### config.mk
export PLATFORM = ihp-sg13g2
export DESIGN_NAME = id_ex_stage_flat
export DESIGN_NICKNAME = d
export VERILOG_FILES = /design/src/rtl/id_ex_stage_if.sv /design/src/rtl/id_ex_stage.sv /design/src/flat_wrapper.sv
export SDC_FILE = /design/constraint.sdc
export NUM_CORES = 1
export LEC_CHECK = 0
export BUFFER_PORTS_ARGS = -buffer_cell sg13g2_buf_2
export CAP_MARGIN = 10
export CORE_ASPECT_RATIO = 1.2
export CORE_UTILIZATION = 46
export CTS_BUF_LIST = sg13g2_buf_8
export DETAILED_ROUTE_END_ITERATION = 10
export PLACE_DENSITY = 0.83
export SYNTH_ARGS = -nofsm -noshare
export SYNTH_HDL_FRONTEND = slang
export SYNTH_SLANG_ARGS = --single-unit
### constraint.sdc
create_clock -name clk -period 2.9 [get_ports clk]
set_clock_uncertainty 0.2 [all_clocks]
set_input_delay 0.725 -clock clk [delete_from_list [all_inputs] [get_ports clk]]
set_output_delay 0.725 -clock clk [all_outputs]
set_load 0.03 [all_outputs]
### src/rtl/id_ex_stage_if.sv
// ID -> ID/EX bundle: decoded operands and control coming out of ID, and the
// registered copies presented to EX and the forwarding unit.
interface id_ex_stage_if #(
  parameter int ADDR_W = 5,
  parameter int DATA_W = 32
);
  // ID side
  logic              ID_valid;
  logic [DATA_W-1:0] ID_pc;
  logic [DATA_W-1:0] ID_rs1_data;
  logic [DATA_W-1:0] ID_rs2_data;
  logic [DATA_W-1:0] ID_imm;
  logic [ADDR_W-1:0] ID_rs1;
  logic [ADDR_W-1:0] ID_rs2;
  logic [ADDR_W-1:0] ID_rd;
  logic              ID_use_rs1;
  logic              ID_use_rs2;
  logic              ID_RegWrite;
  logic              ID_MemRead;
  logic              ID_MemWrite;
  logic              ID_MemtoReg;
  logic              ID_ALUSrc;
  logic              ID_Branch;
  logic [3:0]        ID_ALUOp;

  // EX side (registered)
  logic              ID_EX_valid;
  logic [DATA_W-1:0] ID_EX_pc;
  logic [DATA_W-1:0] ID_EX_rs1_data;
  logic [DATA_W-1:0] ID_EX_rs2_data;
  logic [DATA_W-1:0] ID_EX_imm;
  logic [ADDR_W-1:0] ID_EX_rs1;
  logic [ADDR_W-1:0] ID_EX_rs2;
  logic [ADDR_W-1:0] ID_EX_rd;
  logic              ID_EX_RegWrite;
  logic              ID_EX_MemRead;
  logic              ID_EX_MemWrite;
  logic              ID_EX_MemtoReg;
  logic              ID_EX_ALUSrc;
  logic              ID_EX_Branch;
  logic [3:0]        ID_EX_ALUOp;

  // Decode stage side: produces ID fields, observes the ID/EX register
  modport master (
    output ID_valid, ID_pc, ID_rs1_data, ID_rs2_data, ID_imm,
           ID_rs1, ID_rs2, ID_rd, ID_use_rs1, ID_use_rs2,
           ID_RegWrite, ID_MemRead, ID_MemWrite, ID_MemtoReg, ID_ALUSrc,
           ID_Branch, ID_ALUOp,
    input  ID_EX_valid, ID_EX_pc, ID_EX_rs1_data, ID_EX_rs2_data, ID_EX_imm,
           ID_EX_rs1, ID_EX_rs2, ID_EX_rd,
           ID_EX_RegWrite, ID_EX_MemRead, ID_EX_MemWrite, ID_EX_MemtoReg,
           ID_EX_ALUSrc, ID_EX_Branch, ID_EX_ALUOp
  );

  // Pipeline register side
  modport slave (
    input  ID_valid, ID_pc, ID_rs1_data, ID_rs2_data, ID_imm,
           ID_rs1, ID_rs2, ID_rd, ID_use_rs1, ID_use_rs2,
           ID_RegWrite, ID_MemRead, ID_MemWrite, ID_MemtoReg, ID_ALUSrc,
           ID_Branch, ID_ALUOp,
    output ID_EX_valid, ID_EX_pc, ID_EX_rs1_data, ID_EX_rs2_data, ID_EX_imm,
           ID_EX_rs1, ID_EX_rs2, ID_EX_rd,
           ID_EX_RegWrite, ID_EX_MemRead, ID_EX_MemWrite, ID_EX_MemtoReg,
           ID_EX_ALUSrc, ID_EX_Branch, ID_EX_ALUOp
  );
endinterface

### src/rtl/id_ex_stage.sv
// ID/EX pipeline register with load-use hazard detection. A load in EX whose
// destination is read by the instruction in ID forces one bubble and freezes
// PC and IF/ID for that cycle. Taken-branch flush squashes, a data-memory
// stall freezes everything, and inserted load-use bubbles are counted.
module id_ex_stage #(
  parameter int ADDR_W = 5,
  parameter int DATA_W = 32,
  parameter int CNT_W  = 16
) (
  input  logic             clk,
  input  logic             rst_n,
  id_ex_stage_if.slave     bus,
  input  logic             flush,
  input  logic             mem_stall,
  output logic             PC_write,
  output logic             IF_ID_write,
  output logic [CNT_W-1:0] bubble_count
);

  typedef struct packed {
    logic              valid;
    logic [DATA_W-1:0] pc;
    logic [DATA_W-1:0] rs1_data;
    logic [DATA_W-1:0] rs2_data;
    logic [DATA_W-1:0] imm;
    logic [ADDR_W-1:0] rs1;
    logic [ADDR_W-1:0] rs2;
    logic [ADDR_W-1:0] rd;
    logic              reg_write;
    logic              mem_read;
    logic              mem_write;
    logic              memto_reg;
    logic              alu_src;
    logic              branch;
    logic [3:0]        alu_op;
  } stage_t;

  localparam logic [CNT_W-1:0] CNT_MAX = {CNT_W{1'b1}};
  localparam logic [CNT_W-1:0] CNT_ONE = {{(CNT_W-1){1'b0}}, 1'b1};

  stage_t           stage_r;
  stage_t           stage_next_s;
  stage_t           capture_s;
  logic [CNT_W-1:0] count_r;
  logic [CNT_W-1:0] count_next_s;
  logic             lu_s;
  logic             hz_s;

  // Load-use detection from the registered EX contents and the ID instruction
  always_comb begin
    lu_s = 1'b0;
    hz_s = 1'b0;
    if (stage_r.valid && stage_r.mem_read && (stage_r.rd != {ADDR_W{1'b0}}) &&
        bus.ID_valid &&
        ((bus.ID_use_rs1 && (bus.ID_rs1 == stage_r.rd)) ||
         (bus.ID_use_rs2 && (bus.ID_rs2 == stage_r.rd)))) begin
      lu_s = 1'b1;
    end else begin
      lu_s = 1'b0;
    end
    hz_s = lu_s & ~flush & ~mem_stall;
  end

  // Front-end enables; held open while reset is asserted
  always_comb begin
    PC_write    = 1'b1;
    IF_ID_write = 1'b1;
    if (!rst_n) begin
      PC_write    = 1'b1;
      IF_ID_write = 1'b1;
    end else begin
      PC_write    = ~hz_s & ~mem_stall;
      IF_ID_write = ~hz_s & ~mem_stall;
    end
  end

  // Gather the ID fields into one record for capture
  always_comb begin
    capture_s           = '0;
    capture_s.valid     = bus.ID_valid;
    capture_s.pc        = bus.ID_pc;
    capture_s.rs1_data  = bus.ID_rs1_data;
    capture_s.rs2_data  = bus.ID_rs2_data;
    capture_s.imm       = bus.ID_imm;
    capture_s.rs1       = bus.ID_rs1;
    capture_s.rs2       = bus.ID_rs2;
    capture_s.rd        = bus.ID_rd;
    capture_s.reg_write = bus.ID_RegWrite;
    capture_s.mem_read  = bus.ID_MemRead;
    capture_s.mem_write = bus.ID_MemWrite;
    capture_s.memto_reg = bus.ID_MemtoReg;
    capture_s.alu_src   = bus.ID_ALUSrc;
    capture_s.branch    = bus.ID_Branch;
    capture_s.alu_op    = bus.ID_ALUOp;
  end

  // Next-state selection: stall holds, flush and hazard load an all-zero bubble
  always_comb begin
    stage_next_s = stage_r;
    count_next_s = count_r;
    if (mem_stall) begin
      stage_next_s = stage_r;
      count_next_s = count_r;
    end else if (flush) begin
      stage_next_s = '0;
      count_next_s = count_r;
    end else if (hz_s) begin
      stage_next_s = '0;
      count_next_s = (count_r == CNT_MAX) ? count_r : (count_r + CNT_ONE);
    end else begin
      stage_next_s = capture_s;
      count_next_s = count_r;
    end
  end

  // Pipeline register and bubble counter, synchronous active-low reset
  always_ff @(posedge clk) begin
    if (!rst_n) begin
      stage_r <= '0;
      count_r <= '0;
    end else begin
      stage_r <= stage_next_s;
      count_r <= count_next_s;
    end
  end

  assign bus.ID_EX_valid    = stage_r.valid;
  assign bus.ID_EX_pc       = stage_r.pc;
  assign bus.ID_EX_rs1_data = stage_r.rs1_data;
  assign bus.ID_EX_rs2_data = stage_r.rs2_data;
  assign bus.ID_EX_imm      = stage_r.imm;
  assign bus.ID_EX_rs1      = stage_r.rs1;
  assign bus.ID_EX_rs2      = stage_r.rs2;
  assign bus.ID_EX_rd       = stage_r.rd;
  assign bus.ID_EX_RegWrite = stage_r.reg_write;
  assign bus.ID_EX_MemRead  = stage_r.mem_read;
  assign bus.ID_EX_MemWrite = stage_r.mem_write;
  assign bus.ID_EX_MemtoReg = stage_r.memto_reg;
  assign bus.ID_EX_ALUSrc   = stage_r.alu_src;
  assign bus.ID_EX_Branch   = stage_r.branch;
  assign bus.ID_EX_ALUOp    = stage_r.alu_op;
  assign bubble_count       = count_r;

endmodule

### src/flat_wrapper.sv
// flat-port wrapper written by rule: the top's interface ports become plain ports
module id_ex_stage_flat 
#(
  parameter int ADDR_W = 5,
  parameter int DATA_W = 32,
  parameter int CNT_W  = 16
)
  (clk, rst_n, flush, mem_stall, PC_write, IF_ID_write, bubble_count, bus_ID_valid, bus_ID_pc, bus_ID_rs1_data, bus_ID_rs2_data, bus_ID_imm, bus_ID_rs1, bus_ID_rs2, bus_ID_rd, bus_ID_use_rs1, bus_ID_use_rs2, bus_ID_RegWrite, bus_ID_MemRead, bus_ID_MemWrite, bus_ID_MemtoReg, bus_ID_ALUSrc, bus_ID_Branch, bus_ID_ALUOp, bus_ID_EX_valid, bus_ID_EX_pc, bus_ID_EX_rs1_data, bus_ID_EX_rs2_data, bus_ID_EX_imm, bus_ID_EX_rs1, bus_ID_EX_rs2, bus_ID_EX_rd, bus_ID_EX_RegWrite, bus_ID_EX_MemRead, bus_ID_EX_MemWrite, bus_ID_EX_MemtoReg, bus_ID_EX_ALUSrc, bus_ID_EX_Branch, bus_ID_EX_ALUOp);
  id_ex_stage_if #(.ADDR_W(ADDR_W), .DATA_W(DATA_W)) bus_i ();
  input  logic clk;
  input  logic rst_n;
  input  logic flush;
  input  logic mem_stall;
  output logic PC_write;
  output logic IF_ID_write;
  output logic [CNT_W-1:0] bubble_count;
  input wire logic [$bits(bus_i.ID_valid)-1:0] bus_ID_valid;
  input wire logic [$bits(bus_i.ID_pc)-1:0] bus_ID_pc;
  input wire logic [$bits(bus_i.ID_rs1_data)-1:0] bus_ID_rs1_data;
  input wire logic [$bits(bus_i.ID_rs2_data)-1:0] bus_ID_rs2_data;
  input wire logic [$bits(bus_i.ID_imm)-1:0] bus_ID_imm;
  input wire logic [$bits(bus_i.ID_rs1)-1:0] bus_ID_rs1;
  input wire logic [$bits(bus_i.ID_rs2)-1:0] bus_ID_rs2;
  input wire logic [$bits(bus_i.ID_rd)-1:0] bus_ID_rd;
  input wire logic [$bits(bus_i.ID_use_rs1)-1:0] bus_ID_use_rs1;
  input wire logic [$bits(bus_i.ID_use_rs2)-1:0] bus_ID_use_rs2;
  input wire logic [$bits(bus_i.ID_RegWrite)-1:0] bus_ID_RegWrite;
  input wire logic [$bits(bus_i.ID_MemRead)-1:0] bus_ID_MemRead;
  input wire logic [$bits(bus_i.ID_MemWrite)-1:0] bus_ID_MemWrite;
  input wire logic [$bits(bus_i.ID_MemtoReg)-1:0] bus_ID_MemtoReg;
  input wire logic [$bits(bus_i.ID_ALUSrc)-1:0] bus_ID_ALUSrc;
  input wire logic [$bits(bus_i.ID_Branch)-1:0] bus_ID_Branch;
  input wire logic [$bits(bus_i.ID_ALUOp)-1:0] bus_ID_ALUOp;
  output wire logic [$bits(bus_i.ID_EX_valid)-1:0] bus_ID_EX_valid;
  output wire logic [$bits(bus_i.ID_EX_pc)-1:0] bus_ID_EX_pc;
  output wire logic [$bits(bus_i.ID_EX_rs1_data)-1:0] bus_ID_EX_rs1_data;
  output wire logic [$bits(bus_i.ID_EX_rs2_data)-1:0] bus_ID_EX_rs2_data;
  output wire logic [$bits(bus_i.ID_EX_imm)-1:0] bus_ID_EX_imm;
  output wire logic [$bits(bus_i.ID_EX_rs1)-1:0] bus_ID_EX_rs1;
  output wire logic [$bits(bus_i.ID_EX_rs2)-1:0] bus_ID_EX_rs2;
  output wire logic [$bits(bus_i.ID_EX_rd)-1:0] bus_ID_EX_rd;
  output wire logic [$bits(bus_i.ID_EX_RegWrite)-1:0] bus_ID_EX_RegWrite;
  output wire logic [$bits(bus_i.ID_EX_MemRead)-1:0] bus_ID_EX_MemRead;
  output wire logic [$bits(bus_i.ID_EX_MemWrite)-1:0] bus_ID_EX_MemWrite;
  output wire logic [$bits(bus_i.ID_EX_MemtoReg)-1:0] bus_ID_EX_MemtoReg;
  output wire logic [$bits(bus_i.ID_EX_ALUSrc)-1:0] bus_ID_EX_ALUSrc;
  output wire logic [$bits(bus_i.ID_EX_Branch)-1:0] bus_ID_EX_Branch;
  output wire logic [$bits(bus_i.ID_EX_ALUOp)-1:0] bus_ID_EX_ALUOp;
  assign bus_i.ID_valid = bus_ID_valid;
  assign bus_i.ID_pc = bus_ID_pc;
  assign bus_i.ID_rs1_data = bus_ID_rs1_data;
  assign bus_i.ID_rs2_data = bus_ID_rs2_data;
  assign bus_i.ID_imm = bus_ID_imm;
  assign bus_i.ID_rs1 = bus_ID_rs1;
  assign bus_i.ID_rs2 = bus_ID_rs2;
  assign bus_i.ID_rd = bus_ID_rd;
  assign bus_i.ID_use_rs1 = bus_ID_use_rs1;
  assign bus_i.ID_use_rs2 = bus_ID_use_rs2;
  assign bus_i.ID_RegWrite = bus_ID_RegWrite;
  assign bus_i.ID_MemRead = bus_ID_MemRead;
  assign bus_i.ID_MemWrite = bus_ID_MemWrite;
  assign bus_i.ID_MemtoReg = bus_ID_MemtoReg;
  assign bus_i.ID_ALUSrc = bus_ID_ALUSrc;
  assign bus_i.ID_Branch = bus_ID_Branch;
  assign bus_i.ID_ALUOp = bus_ID_ALUOp;
  assign bus_ID_EX_valid = bus_i.ID_EX_valid;
  assign bus_ID_EX_pc = bus_i.ID_EX_pc;
  assign bus_ID_EX_rs1_data = bus_i.ID_EX_rs1_data;
  assign bus_ID_EX_rs2_data = bus_i.ID_EX_rs2_data;
  assign bus_ID_EX_imm = bus_i.ID_EX_imm;
  assign bus_ID_EX_rs1 = bus_i.ID_EX_rs1;
  assign bus_ID_EX_rs2 = bus_i.ID_EX_rs2;
  assign bus_ID_EX_rd = bus_i.ID_EX_rd;
  assign bus_ID_EX_RegWrite = bus_i.ID_EX_RegWrite;
  assign bus_ID_EX_MemRead = bus_i.ID_EX_MemRead;
  assign bus_ID_EX_MemWrite = bus_i.ID_EX_MemWrite;
  assign bus_ID_EX_MemtoReg = bus_i.ID_EX_MemtoReg;
  assign bus_ID_EX_ALUSrc = bus_i.ID_EX_ALUSrc;
  assign bus_ID_EX_Branch = bus_i.ID_EX_Branch;
  assign bus_ID_EX_ALUOp = bus_i.ID_EX_ALUOp;
  id_ex_stage #(.ADDR_W(ADDR_W), .DATA_W(DATA_W), .CNT_W(CNT_W)) u_core (.clk(clk), .rst_n(rst_n), .bus(bus_i), .flush(flush), .mem_stall(mem_stall), .PC_write(PC_write), .IF_ID_write(IF_ID_write), .bubble_count(bubble_count));
endmodule
==> summary.txt, run 1 <==
# rows: 50
CP startpoint kind: primary input
Area added between synthesis and finish: 40.5%
Drc violations: 0
Worst setup EP type: primary output
Yosys warnings: 1
Busiest grt layer: Metal2
Endpoints failing setup: 0
Final Hold Fails: 0
Primary FF master, synth: dfrbpq_1
Power Density: 286 nW/um^2
Worst path slowest cell: nor4_2
Iter 0 DRT Violations: 579
Tmin final: 2660 ps
Metal3 Use GR: 0.175
Final cell count without fillers: 1419
Reg2Reg Setup Slack: 730 ps
Crit path buffers/inverters: 3
Antenna fix cells: 0
First-pass GRT wire length: 56100 um
MaxCap Viol Count: 0
Worst min-delay path class: flip-flop to flip-flop
Worst Min Path Start: u_core.bus.ID_EX_ALUOp[2]
Fin crit share: 0.916
Core footprint: 30000 um^2
Die X: 194 um
Max-fanout violation count: 1
Critical path class: primary input to primary output
Worst-Skew Late Latency: 300 ps
Portion of total power attributed to sequential cells: 0.585
Cells after Synth: 824
Critical Path AT: 1730 ps
ANT nets after route: 0
Avg Inst Size Synth: 17.0 um^2
Setup TNS: 0 ps
Tap Count: 0
Port buffer count: 331
Die area: 44000 um^2
Slew Limit Fails: 0
Post-Route WL: 37700 um
Netlist cell types: 27
Clock power share: 0.344
Required @ worst endpoint: 1980 ps
Final RePlAce weighted congestion: 0.603
Grt ovf: 0
Io pins: 332
Via-to-Cell Ratio: 5.44
Crit-path cells: buf_2 > xor2_1 > nor4_2 > buf_1 > a22oi_1 > nor2_1 > o21ai_1 > buf_2
Cts bufs inserted: 49
Routing usage on Metal2: 0.287
Cell with the most instances after synthesis: dfrbpq_1
Cell internal pwr: 4660 uW
Slew @ Worst Pin: 320 ps
Initial DRT Pass Iterations: 6
Post-synthesis sequential area ratio: 0.593
Reg2Reg Depth: 10
Filler Cells Inserted: 1466
Synth top cells by count: 170 x dfrbpq_1, 160 x nand2_1, 158 x o21ai_1
RR Endpoint: u_core.bus.ID_EX_ALUOp[1]
Finished Core Util: 0.657
Final #Nets: 1571
Initial Utilization: 0.467
Fraction of layout cells with a size suffix above 1: 0.273
Detailed placement HPWL: 31100 um
CP top delay family: buffers and inverters
Status: finished with violations
RSZ-0062 raised after global routing: no
Gate power share: 0.070
Root Driver: buf_8
Clock-pin slew on the worst setup and hold paths: 20 ps
Hold_ws: 79.7 ps
CP peak stage delay: 190 ps
Cell taking the most area after synthesis: dfrbpq_1
CTS tree: built
Placed insts: 1360
Avg WL per Cell: 26.5 um
Initial antenna violation count: 0
Psw: 979 uW
Max Freq: 0.376 GHz
Vias in the first global route: 7762
WHS Endpoint: u_core.bus.ID_EX_ALUOp[2]
P_leak: 0.769 uW
R2R Path Start: u_core.bus.ID_EX_rd[4]
CP Max Fanout: 3
Main area contributors after synthesis: dfrbpq_1 59%, o21ai_1 10%, nand3_1 10%, nand2_1 8.3%, buf_1 3.3%
Reg area: 8330 um^2
Max IR drop VDD: 5.95 mV
Worst slew margin: 0.872
Overall global routing resource usage: 0.113
Largest net degree at the start of global routing: 17
Mapped cell area: 14000 um^2
CTS Sinks: 170
Hold Path Depth: 2
Switching portion of total power: 0.173
Footprint of the multi-input gates: 5090 um^2
Clock buffer depth: 3
Cell mode on critical path: buf_2
Share of the synthesized area in the top cell type: 0.593
#FFs+latches synth: 170
Via Count: 7718
H-Tree Depth: 5
Metal4 Use GR: 0.00294
Failing checks: fanout limit
Die height: 226 um
==> sequential cells by signal, summed over array words and instances (netlist names), 4 cells and up <==
| register | count |
|---|---|
| u_core.bus.ID_EX_imm | 32 |
| u_core.bus.ID_EX_rd | 5 |
| u_core.bus.ID_EX_rs1 | 5 |
| u_core.bus.ID_EX_rs2_data | 32 |
| u_core.bus.ID_EX_pc | 32 |
| u_core.bus.ID_EX_rs1_data | 32 |
| u_core.bus.ID_EX_rs2 | 5 |
| u_core.bubble_count | 16 |
| u_core.bus.ID_EX_ALUOp | 4 |
==> final cells by class <==
| type | instances | area share |
|---|---|---|
| Timing Repair Buffer | 442 | 0.193 |
| Clock buffer | 49 | 0.0586 |
| Inverter | 9 | 0.00248 |
| Sequential cell | 170 | 0.422 |
| Multi-Input combinational cell | 569 | 0.258 |
| Tie cell | 170 | 0.0626 |
| Clock inverter | 10 | 0.00276 |
==> cell usage in the layout, fill, tap and decap left out <==
master | netlist | layout
nand2b_1 | 1 | 1
nand3_1 | 156 | 156
nor2_2 | 2 | 2
buf_1 | 64 | 109
tiehi | 1 | 170
nand2b_2 | 1 | 1
nor3_1 | 10 | 10
nand2_1 | 160 | 160
inv_1 | 9 | 19
a21oi_1 | 6 | 6
nor4_1 | 6 | 5
or3_1 | 3 | 3
buf_2 | 10 | 333
nor4_2 | 1 | 2
or2_1 | 1 | 1
mux2_1 | 12 | 12
nand4_1 | 8 | 8
xnor2_1 | 2 | 2
buf_8 | 0 | 49
o21ai_1 | 158 | 158
dfrbpq_1 | 170 | 170
or3_2 | 1 | 1
and2_1 | 12 | 12
nor2_1 | 18 | 18
or4_1 | 2 | 2
xor2_1 | 8 | 8
a22oi_1 | 1 | 1
==> tightest hold or removal path, stage by stage, from the launching register on <==
cell	delay [ps]
dfrbpq_1	170
nand2_1	40
o21ai_1	40
==> per-stage QoR <==
| stage | total power (uW) | area, um^2 | worst slack [ps] |
|---|---|---|---|
| floorplan | 3520 | 15300 | 102 |
| global placement | 3710 | 18500 | 121 |
| detailed placement | 3720 | 18500 | 69.5 |
| CTS | 5660 | 19700 | 67.3 |
| global route | 5800 | 19700 | 91.4 |
| finish | 5640 | 19700 | 243 |
==> how the worst max path moves through the flow <==
stage	from	end	slack, ps	cells past startpoint
3_5_place_dp	bus_ID_rs2[2]	IF_ID_write	70	8
4_1_cts	bus_ID_rs2[2]	IF_ID_write	70	8
6_report	bus_ID_rs2[2]	IF_ID_write	240	8
5_1_grt	bus_ID_rs2[3]	IF_ID_write	90	8
3_3_place_gp	bus_ID_rs2[2]	PC_write	120	8
2_1_floorplan	bus_ID_rs2[2]	PC_write	100	9
==> power groups by stage <==
stage	combinational (uW)	clock, uW	sequential [uW]
floorplan	128	0	3390
global placement	382	0	3330
detailed placement	388	0	3330
CTS	390	1970	3300
global route	431	2060	3310
finish	397	1940	3300
==> cells by family (layout without fill, tap and decap cells) <==
kind of cell,count (synthesis),after routing,synth area share
AO/OA/AOI/OAI,165,165,0.107
XOR/XNOR,10,10,0.0103
AND/OR/NAND/NOR,382,382,0.229
buffers and inverters,84,510,0.0441
multiplexers,12,12,0.0155
flip-flops,170,170,0.593
other,1,170,0.000517
==> repair_timing <==
action	CTS	global route
hold buffers	0	0
setup buffers	0	0
setup endpoints to repair	0	2
resized for setup	0	1
==> per-layer routing <==
layer   part of all wire  wire length [um]
Metal2              0.52             19500
Metal3              0.45             16800
Metal4             0.036              1350
Metal5                 0                 0
Note: power is estimated with default switching activity, not from simulation.
==> inputs of run 2 (changes only) <==
ABC_AREA = 1   (was default)
CTS_CLUSTER_SIZE = 8   (was default)
clock period = 2.8 ns   (was 2.9 ns; I/O delays follow)
==> summary.txt, run 2 <==
Reg2Reg Depth: 10 (unchanged)
CP startpoint kind: primary input (unchanged)
Overall global routing resource usage: 0.110 (was 0.113)
P_leak: 0.754 uW (was 0.769 uW)
Primary FF master, synth: dfrbpq_1 (unchanged)
Via-to-Cell Ratio: 5.32 (was 5.44)
Io pins: 332 (unchanged)
Antenna fix cells: 0 (unchanged)
Cell with the most instances after synthesis: nand2_1 (was dfrbpq_1)
Critical path class: primary input to primary output (unchanged)
Clock power share: 0.343 (was 0.344)
Port buffer count: 331 (unchanged)
MaxCap Viol Count: 0 (unchanged)
# hold bufs at CTS: 0 (unchanged)
CP endpoint: PC_write (was IF_ID_write)
Die height: 227 um (was 226 um)
Die X: 195 um (was 194 um)
Status: finished with violations (unchanged)
Die area: 44100 um^2 (was 44000 um^2)
Portion of total power attributed to sequential cells: 0.583 (was 0.585)
Synth top cells by count: 186 x nand2_1, 171 x nand3_1, 170 x dfrbpq_1 (was 170 x dfrbpq_1, 160 x nand2_1, 158 x o21ai_1)
Vias in the first global route: 7918 (was 7762)
Root Driver: buf_8 (unchanged)
Initial antenna violation count: 0 (unchanged)
Pre-CTS setup slack: 300 ps (was 69.5 ps)
Initial Utilization: 0.467 (about the same)
RSZ-0062 raised after global routing: no (unchanged)
Via Count: 7654 (was 7718)
Fin crit share: 0.897
Gate power share: 0.074 (was 0.070)
Critical Path AT: 1610 ps (was 1730 ps)
Final #Nets: 1591 (was 1571)
Cell internal pwr: 4830 uW (was 4660 uW)
# rows: 50 (unchanged)
CTS tree: built (unchanged)
Required @ worst endpoint: 1900 ps (was 1980 ps)
Largest net degree at the start of global routing: 17 (unchanged)
Leading cell type in the layout, fill and taps excluded: buf_2 (unchanged)
Worst-Skew Late Latency: 310 ps (was 300 ps)
Main area contributors after synthesis: dfrbpq_1 59%, nand3_1 11%, a21oi_1 10%, nand2_1 9.6%, buf_1 3.7% (was dfrbpq_1 59%, o21ai_1 10%, nand3_1 10%, nand2_1 8.3%, buf_1 3.3%)
Final Hold Fails: 0 (unchanged)
H-Tree Depth: 5 (unchanged)
Failing checks: fanout limit (unchanged)
Endpoints failing setup: 0 (unchanged)
CTS Sinks: 170 (unchanged)
Tap Count: 0 (unchanged)
Core footprint: 30100 um^2 (was 30000 um^2)
Setup TNS: 0 ps (unchanged)
Area added between synthesis and finish: 40.6% (was 40.5%)
Setup repair bufs after CTS: 0 (unchanged)
Avg Inst Size Synth: 16.8 um^2 (was 17.0 um^2)
Psw: 1020 uW (was 979 uW)
Grt ovf: 0 (unchanged)
Initial DRT Pass Iterations: 4 (was 6)
CP Max Fanout: 2 (was 3)
Slew Limit Fails: 0 (unchanged)
Avg WL per Cell: 25.6 um (was 26.5 um)
PostCTS Resize Cnt: 0 (unchanged)
Finished Core Util: 0.657 (about the same)
Worst slew margin: 0.888 (was 0.872)
Mapped cell area: 14100 um^2 (was 14000 um^2)
Switching portion of total power: 0.175 (was 0.173)
First-pass GRT wire length: 55700 um (was 56100 um)
Clock buffer depth: 3 (unchanged)
Detailed placement HPWL: 30300 um (was 31100 um)
Drc violations: 0 (unchanged)
Worst setup EP type: primary output (unchanged)
Iter 0 DRT Violations: 400 (was 579)
Power Density: 296 nW/um^2 (was 286 nW/um^2)
#FFs+latches synth: 170 (unchanged)
Post-Route WL: 36900 um (was 37700 um)
Netlist cell types: 26 (was 27)
Max Freq: 0.398 GHz
Clock-pin slew on the worst setup and hold paths: 30 ps (was 20 ps)
Slew @ Worst Pin: 281 ps (was 320 ps)
Post-synthesis sequential area ratio: 0.591 (was 0.593)
Most frequent cells in the layout: 334 x buf_2, 186 x nand2_1, 171 x nand3_1, 170 x dfrbpq_1, 170 x tiehi (was 333 x buf_2, 170 x dfrbpq_1, 170 x tiehi, 160 x nand2_1, 158 x o21ai_1)
Reg2Reg Setup Slack: 420 ps (was 730 ps)
Max-fanout violation count: 1 (unchanged)
Fraction of layout cells with a size suffix above 1: 0.284 (was 0.273)
CP startpoint: bus_ID_rs2[0] (was bus_ID_rs2[2])
RR Endpoint: u_core.bubble_count[11] (was u_core.bus.ID_EX_ALUOp[1])
Cells after Synth: 840 (was 824)
Worst min-delay path class: flip-flop to flip-flop (unchanged)
Share of the synthesized area in the top cell type: 0.591 (was 0.593)
Worst setup margin: 288 ps (was 243 ps)
Cts bufs inserted: 49 (unchanged)
R2R Path Start: u_core.bubble_count[0] (was u_core.bus.ID_EX_rd[4])
Max IR drop VDD: 13.2 mV (was 5.95 mV)
Cell taking the most area after synthesis: dfrbpq_1 (unchanged)
Tmin final: 2510 ps
Yosys warnings: 1 (unchanged)
ANT nets after route: 0 (unchanged)
Hold Path Depth: 2 (unchanged)
Final RePlAce weighted congestion: 0.608 (was 0.603)
Design Power: 5860 uW (was 5640 uW)
## run 2: layer usage
layer | wire [um] | track usage | vias to the layer above
Metal3 | 15700 | 0.165 | 170
Metal1 | - | - | 4003
Metal4 | 1290 | 0.00607 | 0
Metal2 | 19900 | 0.283 | 3481
Metal5 | 0 | 0 | -
## run 2: worst min path at each step
| stage | start | endpoint |
|---|---|---|
| 2_1_floorplan | u_core.bus.ID_EX_rs1[1] | u_core.bus.ID_EX_rs1[1] |
| 3_3_place_gp | u_core.bus.ID_EX_ALUOp[1] | u_core.bus.ID_EX_ALUOp[1] |
| 3_5_place_dp | u_core.bus.ID_EX_rs1_data[19] | u_core.bus.ID_EX_rs1_data[19] |
| 4_1_cts | u_core.bus.ID_EX_rs1_data[19] | u_core.bus.ID_EX_rs1_data[19] |
| 5_1_grt | u_core.bus.ID_EX_imm[6] | u_core.bus.ID_EX_imm[6] |
| 6_report | u_core.bus.ID_EX_rs1_data[19] | u_core.bus.ID_EX_rs1_data[19] |
## run 2: cell type report
cell class	instances	area (um^2)
Fill cell	1546	10300
Sequential cell	170	8330
Multi-Input combinational cell	574	5070
Timing Repair Buffer	444	3830
Tie cell	170	1230
Clock buffer	49	1160
Inverter	22	122
Clock inverter	10	54.4
## run 2: through the flow
| stage | instances | hold WS, ps | area (um^2) |
|---|---|---|---|
| floorplan | 1009 | 170 | 15300 |
| global placement | 1380 | 88.5 | 18600 |
| detailed placement | 1380 | 92.0 | 18600 |
| CTS | 1439 | 100 | 19800 |
| global route | 1439 | 112 | 19800 |
| finish | 1439 | 99.4 | 19800 |
## run 2: worst max-delay path: stages
cell     delay (ps)
buf_2            70
xor2_1          100
or4_1           220
o21ai_1         120
nand2_1         130
nand2_1          80
nand2_1          70
buf_2           120
## run 2: cell families (layout without fill, tap and decap cells)
logic type,after synthesis,count (layout),share of synthesized area
DFF,170,170,0.591
and+or+nand+nor,387,387,0.231
buffers and inverters,95,525,0.0479
AOI/OAI and AO/OA,171,171,0.113
other,1,170,0.000515
xor gates and xnor gates,16,16,0.0165
## run 2: power by group through the flow
stage               clock network (uW)  logic (uW)  registers, uW
detailed placement                   0         427           3440
finish                            2010         434           3420
floorplan                            0         150           3510
global placement                     0         421           3440
CTS                               2030         429           3410
global route                      2130         474           3420
==> inputs of run 3 (changes only) <==
--- a/config.mk
+++ b/config.mk
@@ -10,9 +10,9 @@
 export CAP_MARGIN = 10
 export CORE_ASPECT_RATIO = 1.2
-export CORE_UTILIZATION = 46
+export CORE_UTILIZATION = 51
 export CTS_BUF_LIST = sg13g2_buf_8
 export CTS_CLUSTER_SIZE = 8
 export DETAILED_ROUTE_END_ITERATION = 10
-export PLACE_DENSITY = 0.83
+export PLACE_DENSITY = 0.91
 export SYNTH_ARGS = -nofsm -noshare
 export SYNTH_HDL_FRONTEND = slang
==> constraint.sdc (replaced) <==
create_clock -name clk -period 2.8 [get_ports clk]
set_clock_uncertainty 0.2 [all_clocks]
set_input_delay 0.7 -clock clk [delete_from_list [all_inputs] [get_ports clk]]
set_output_delay 0.7 -clock clk [all_outputs]
set_load 0.1 [all_outputs]
==> summary.txt, run 3 (same netlist as run 2, synthesis figures left out) <==
Max Freq: 0.388 GHz (was 0.398 GHz)
H-Tree Depth: 5 (unchanged)
Via Count: 7889 (was 7654)
Metal3 Use GR: 0.179 (was 0.165)
Avg WL per Cell: 26.8 um (was 25.6 um)
Cell internal pwr: 4840 uW (was 4830 uW)
Metal4 WL: 1860 um (was 1290 um)
Grt ovf: 0 (unchanged)
Final #Nets: 1587 (was 1591)
Routing usage on Metal2: 0.315 (was 0.283)
Die height: 217 um (was 227 um)
Switching portion of total power: 0.204 (was 0.175)
Endpoints failing setup: 0 (unchanged)
Root Driver: buf_8 (unchanged)
# rows: 47 (was 50)
Fin crit share: 0.920 (was 0.897)
Design Power: 6080 uW (was 5860 uW)
Die area: 40500 um^2 (was 44100 um^2)
Die X: 187 um (was 195 um)
Initial antenna violation count: 0 (unchanged)
Tmin final: 2580 ps (was 2510 ps)
Power Density: 306 nW/um^2 (was 296 nW/um^2)
Worst setup EP type: primary output (unchanged)
ANT nets after route: 0 (unchanged)
Largest net degree at the start of global routing: 17 (unchanged)
Most frequent cells in the layout: 334 x buf_2, 185 x nand2_1, 171 x nand3_1, 170 x dfrbpq_1, 170 x tiehi (was 334 x buf_2, 186 x nand2_1, 171 x nand3_1, 170 x dfrbpq_1, 170 x tiehi)
Gate power share: 0.106 (was 0.074)
Area added between synthesis and finish: 41.0% (was 40.6%)
Metal4 Use GR: 0.00436 (was 0.00607)
CTS tree: built (unchanged)
Vias in the first global route: 7839 (was 7918)
Drc violations: 0 (unchanged)
MaxCap Viol Count: 0 (unchanged)
Slew Limit Fails: 0 (unchanged)
Busiest grt layer: Metal2 (unchanged)
CP startpoint kind: primary input (unchanged)
RSZ-0062 raised after global routing: no (unchanged)
Critical Path AT: 1680 ps (was 1610 ps)
CTS Sinks: 170 (unchanged)
Setup TNS: 0 ps (unchanged)
Detailed placement HPWL: 30000 um (was 30300 um)
Clock-pin slew on the worst setup and hold paths: 30 ps (about the same)
Overall global routing resource usage: 0.122 (was 0.110)
Max-fanout violation count: 1 (unchanged)
Final RePlAce weighted congestion: 0.588 (was 0.608)
Io pins: 332 (unchanged)
First-pass GRT wire length: 56700 um (was 55700 um)
PostCTS Resize Cnt: 0 (unchanged)
P_leak: 0.580 uW (was 0.754 uW)
Status: finished with violations (unchanged)
Initial DRT Pass Iterations: 5 (was 4)
Via-to-Cell Ratio: 5.50 (was 5.32)
Clock buffer depth: 3 (unchanged)
Port buffer count: 331 (unchanged)
Slew @ Worst Pin: 295 ps (was 281 ps)
Psw: 1240 uW (was 1020 uW)
Leading cell type in the layout, fill and taps excluded: buf_2 (unchanged)
Cts bufs inserted: 49 (unchanged)
Initial Utilization: 0.524 (was 0.467)
CP Max Fanout: 2 (unchanged)
Fraction of layout cells with a size suffix above 1: 0.288 (was 0.284)
Portion of total power attributed to sequential cells: 0.561 (was 0.583)
Critical path class: primary input to primary output (unchanged)
Required @ worst endpoint: 1900 ps (about the same)
Iter 0 DRT Violations: 504 (was 400)
Tap Count: 0 (unchanged)
Worst-Skew Late Latency: 300 ps (was 310 ps)
Metal2 Routed Length: 20200 um (was 19900 um)
Metal3 routed WL: 16400 um (was 15700 um)
Post-Route WL: 38500 um (was 36900 um)
Core footprint: 26900 um^2 (was 30100 um^2)
Final Hold Fails: 0 (unchanged)
Worst slew margin: 0.882 (was 0.888)
# hold bufs at CTS: 0 (unchanged)
Worst min-delay path class: flip-flop to flip-flop (unchanged)
Clock power share: 0.332 (was 0.343)
Max IR drop VDD: 7.73 mV (was 13.2 mV)
Setup repair bufs after CTS: 0 (unchanged)
Antenna fix cells: 0 (unchanged)
Failing checks: fanout limit (unchanged)
==> run 3: path summary, 6_finish.rpt <==
check	startpoint	end	slack, ps	cells past startpoint
setup / recovery	bus_ID_rs2[1]	IF_ID_write	220	9
hold / removal	u_core.bus.ID_EX_rs1[0]	u_core.bus.ID_EX_rs1[0]	100	2
setup reg to reg	u_core.bubble_count[0]	u_core.bubble_count[11]	390	10
hold reg to reg	u_core.bus.ID_EX_rs1[0]	u_core.bus.ID_EX_rs1[0]	100	2
==> run 3: power by group through the flow <==
stage	Sequential, uW	Clock, uW	Combinational (uW)
final	3420	2020	646
after global routing	3420	2140	683
after global placement	3440	0	623
after floorplan	3700	0	155
after CTS	3410	2030	638
after detailed placement	3440	0	633
==> run 3: critical path, stage by stage <==
cell     delay [ps]
buf_2            60
xnor2_1          80
o21ai_1          80
or4_1           170
o21ai_1         130
nand2_1         100
nand2_1          90
nand2_2         130
buf_16          130
==> run 3: per-stage QoR <==
stage                     hold slack [ps]  instances  utilization  setup WS, ps  cell area [um^2]
after floorplan                       351       1009            -          41.2             15300
final                                 100       1435        0.739           223             19900
after detailed placement             94.1       1376        0.694           224             18600
after global routing                  116       1435        0.739           103             19900
after global placement               91.8       1376        0.694           238             18600
after CTS                             102       1435        0.739           221             19900
==> run 3: routing by layer <==
| metal | part of all wire | vias to the layer above |
|---|---|---|
| Metal2 | 0.52 | 3595 |
| Metal5 | 0.00088 | - |
| Metal3 | 0.43 | 288 |
| Metal4 | 0.048 | 2 |
| Metal1 | - | 4004 |
==> run 3: area by class of cell <==
class                      count  area [um^2]
inverter                      22          122
tie                          170         1230
timing repair buffer         440         3890
fill                        1158         7010
multi-input combinational    574         5070
sequential                   170         8330
clock buffer                  49         1160
clock inverter                10         54.4
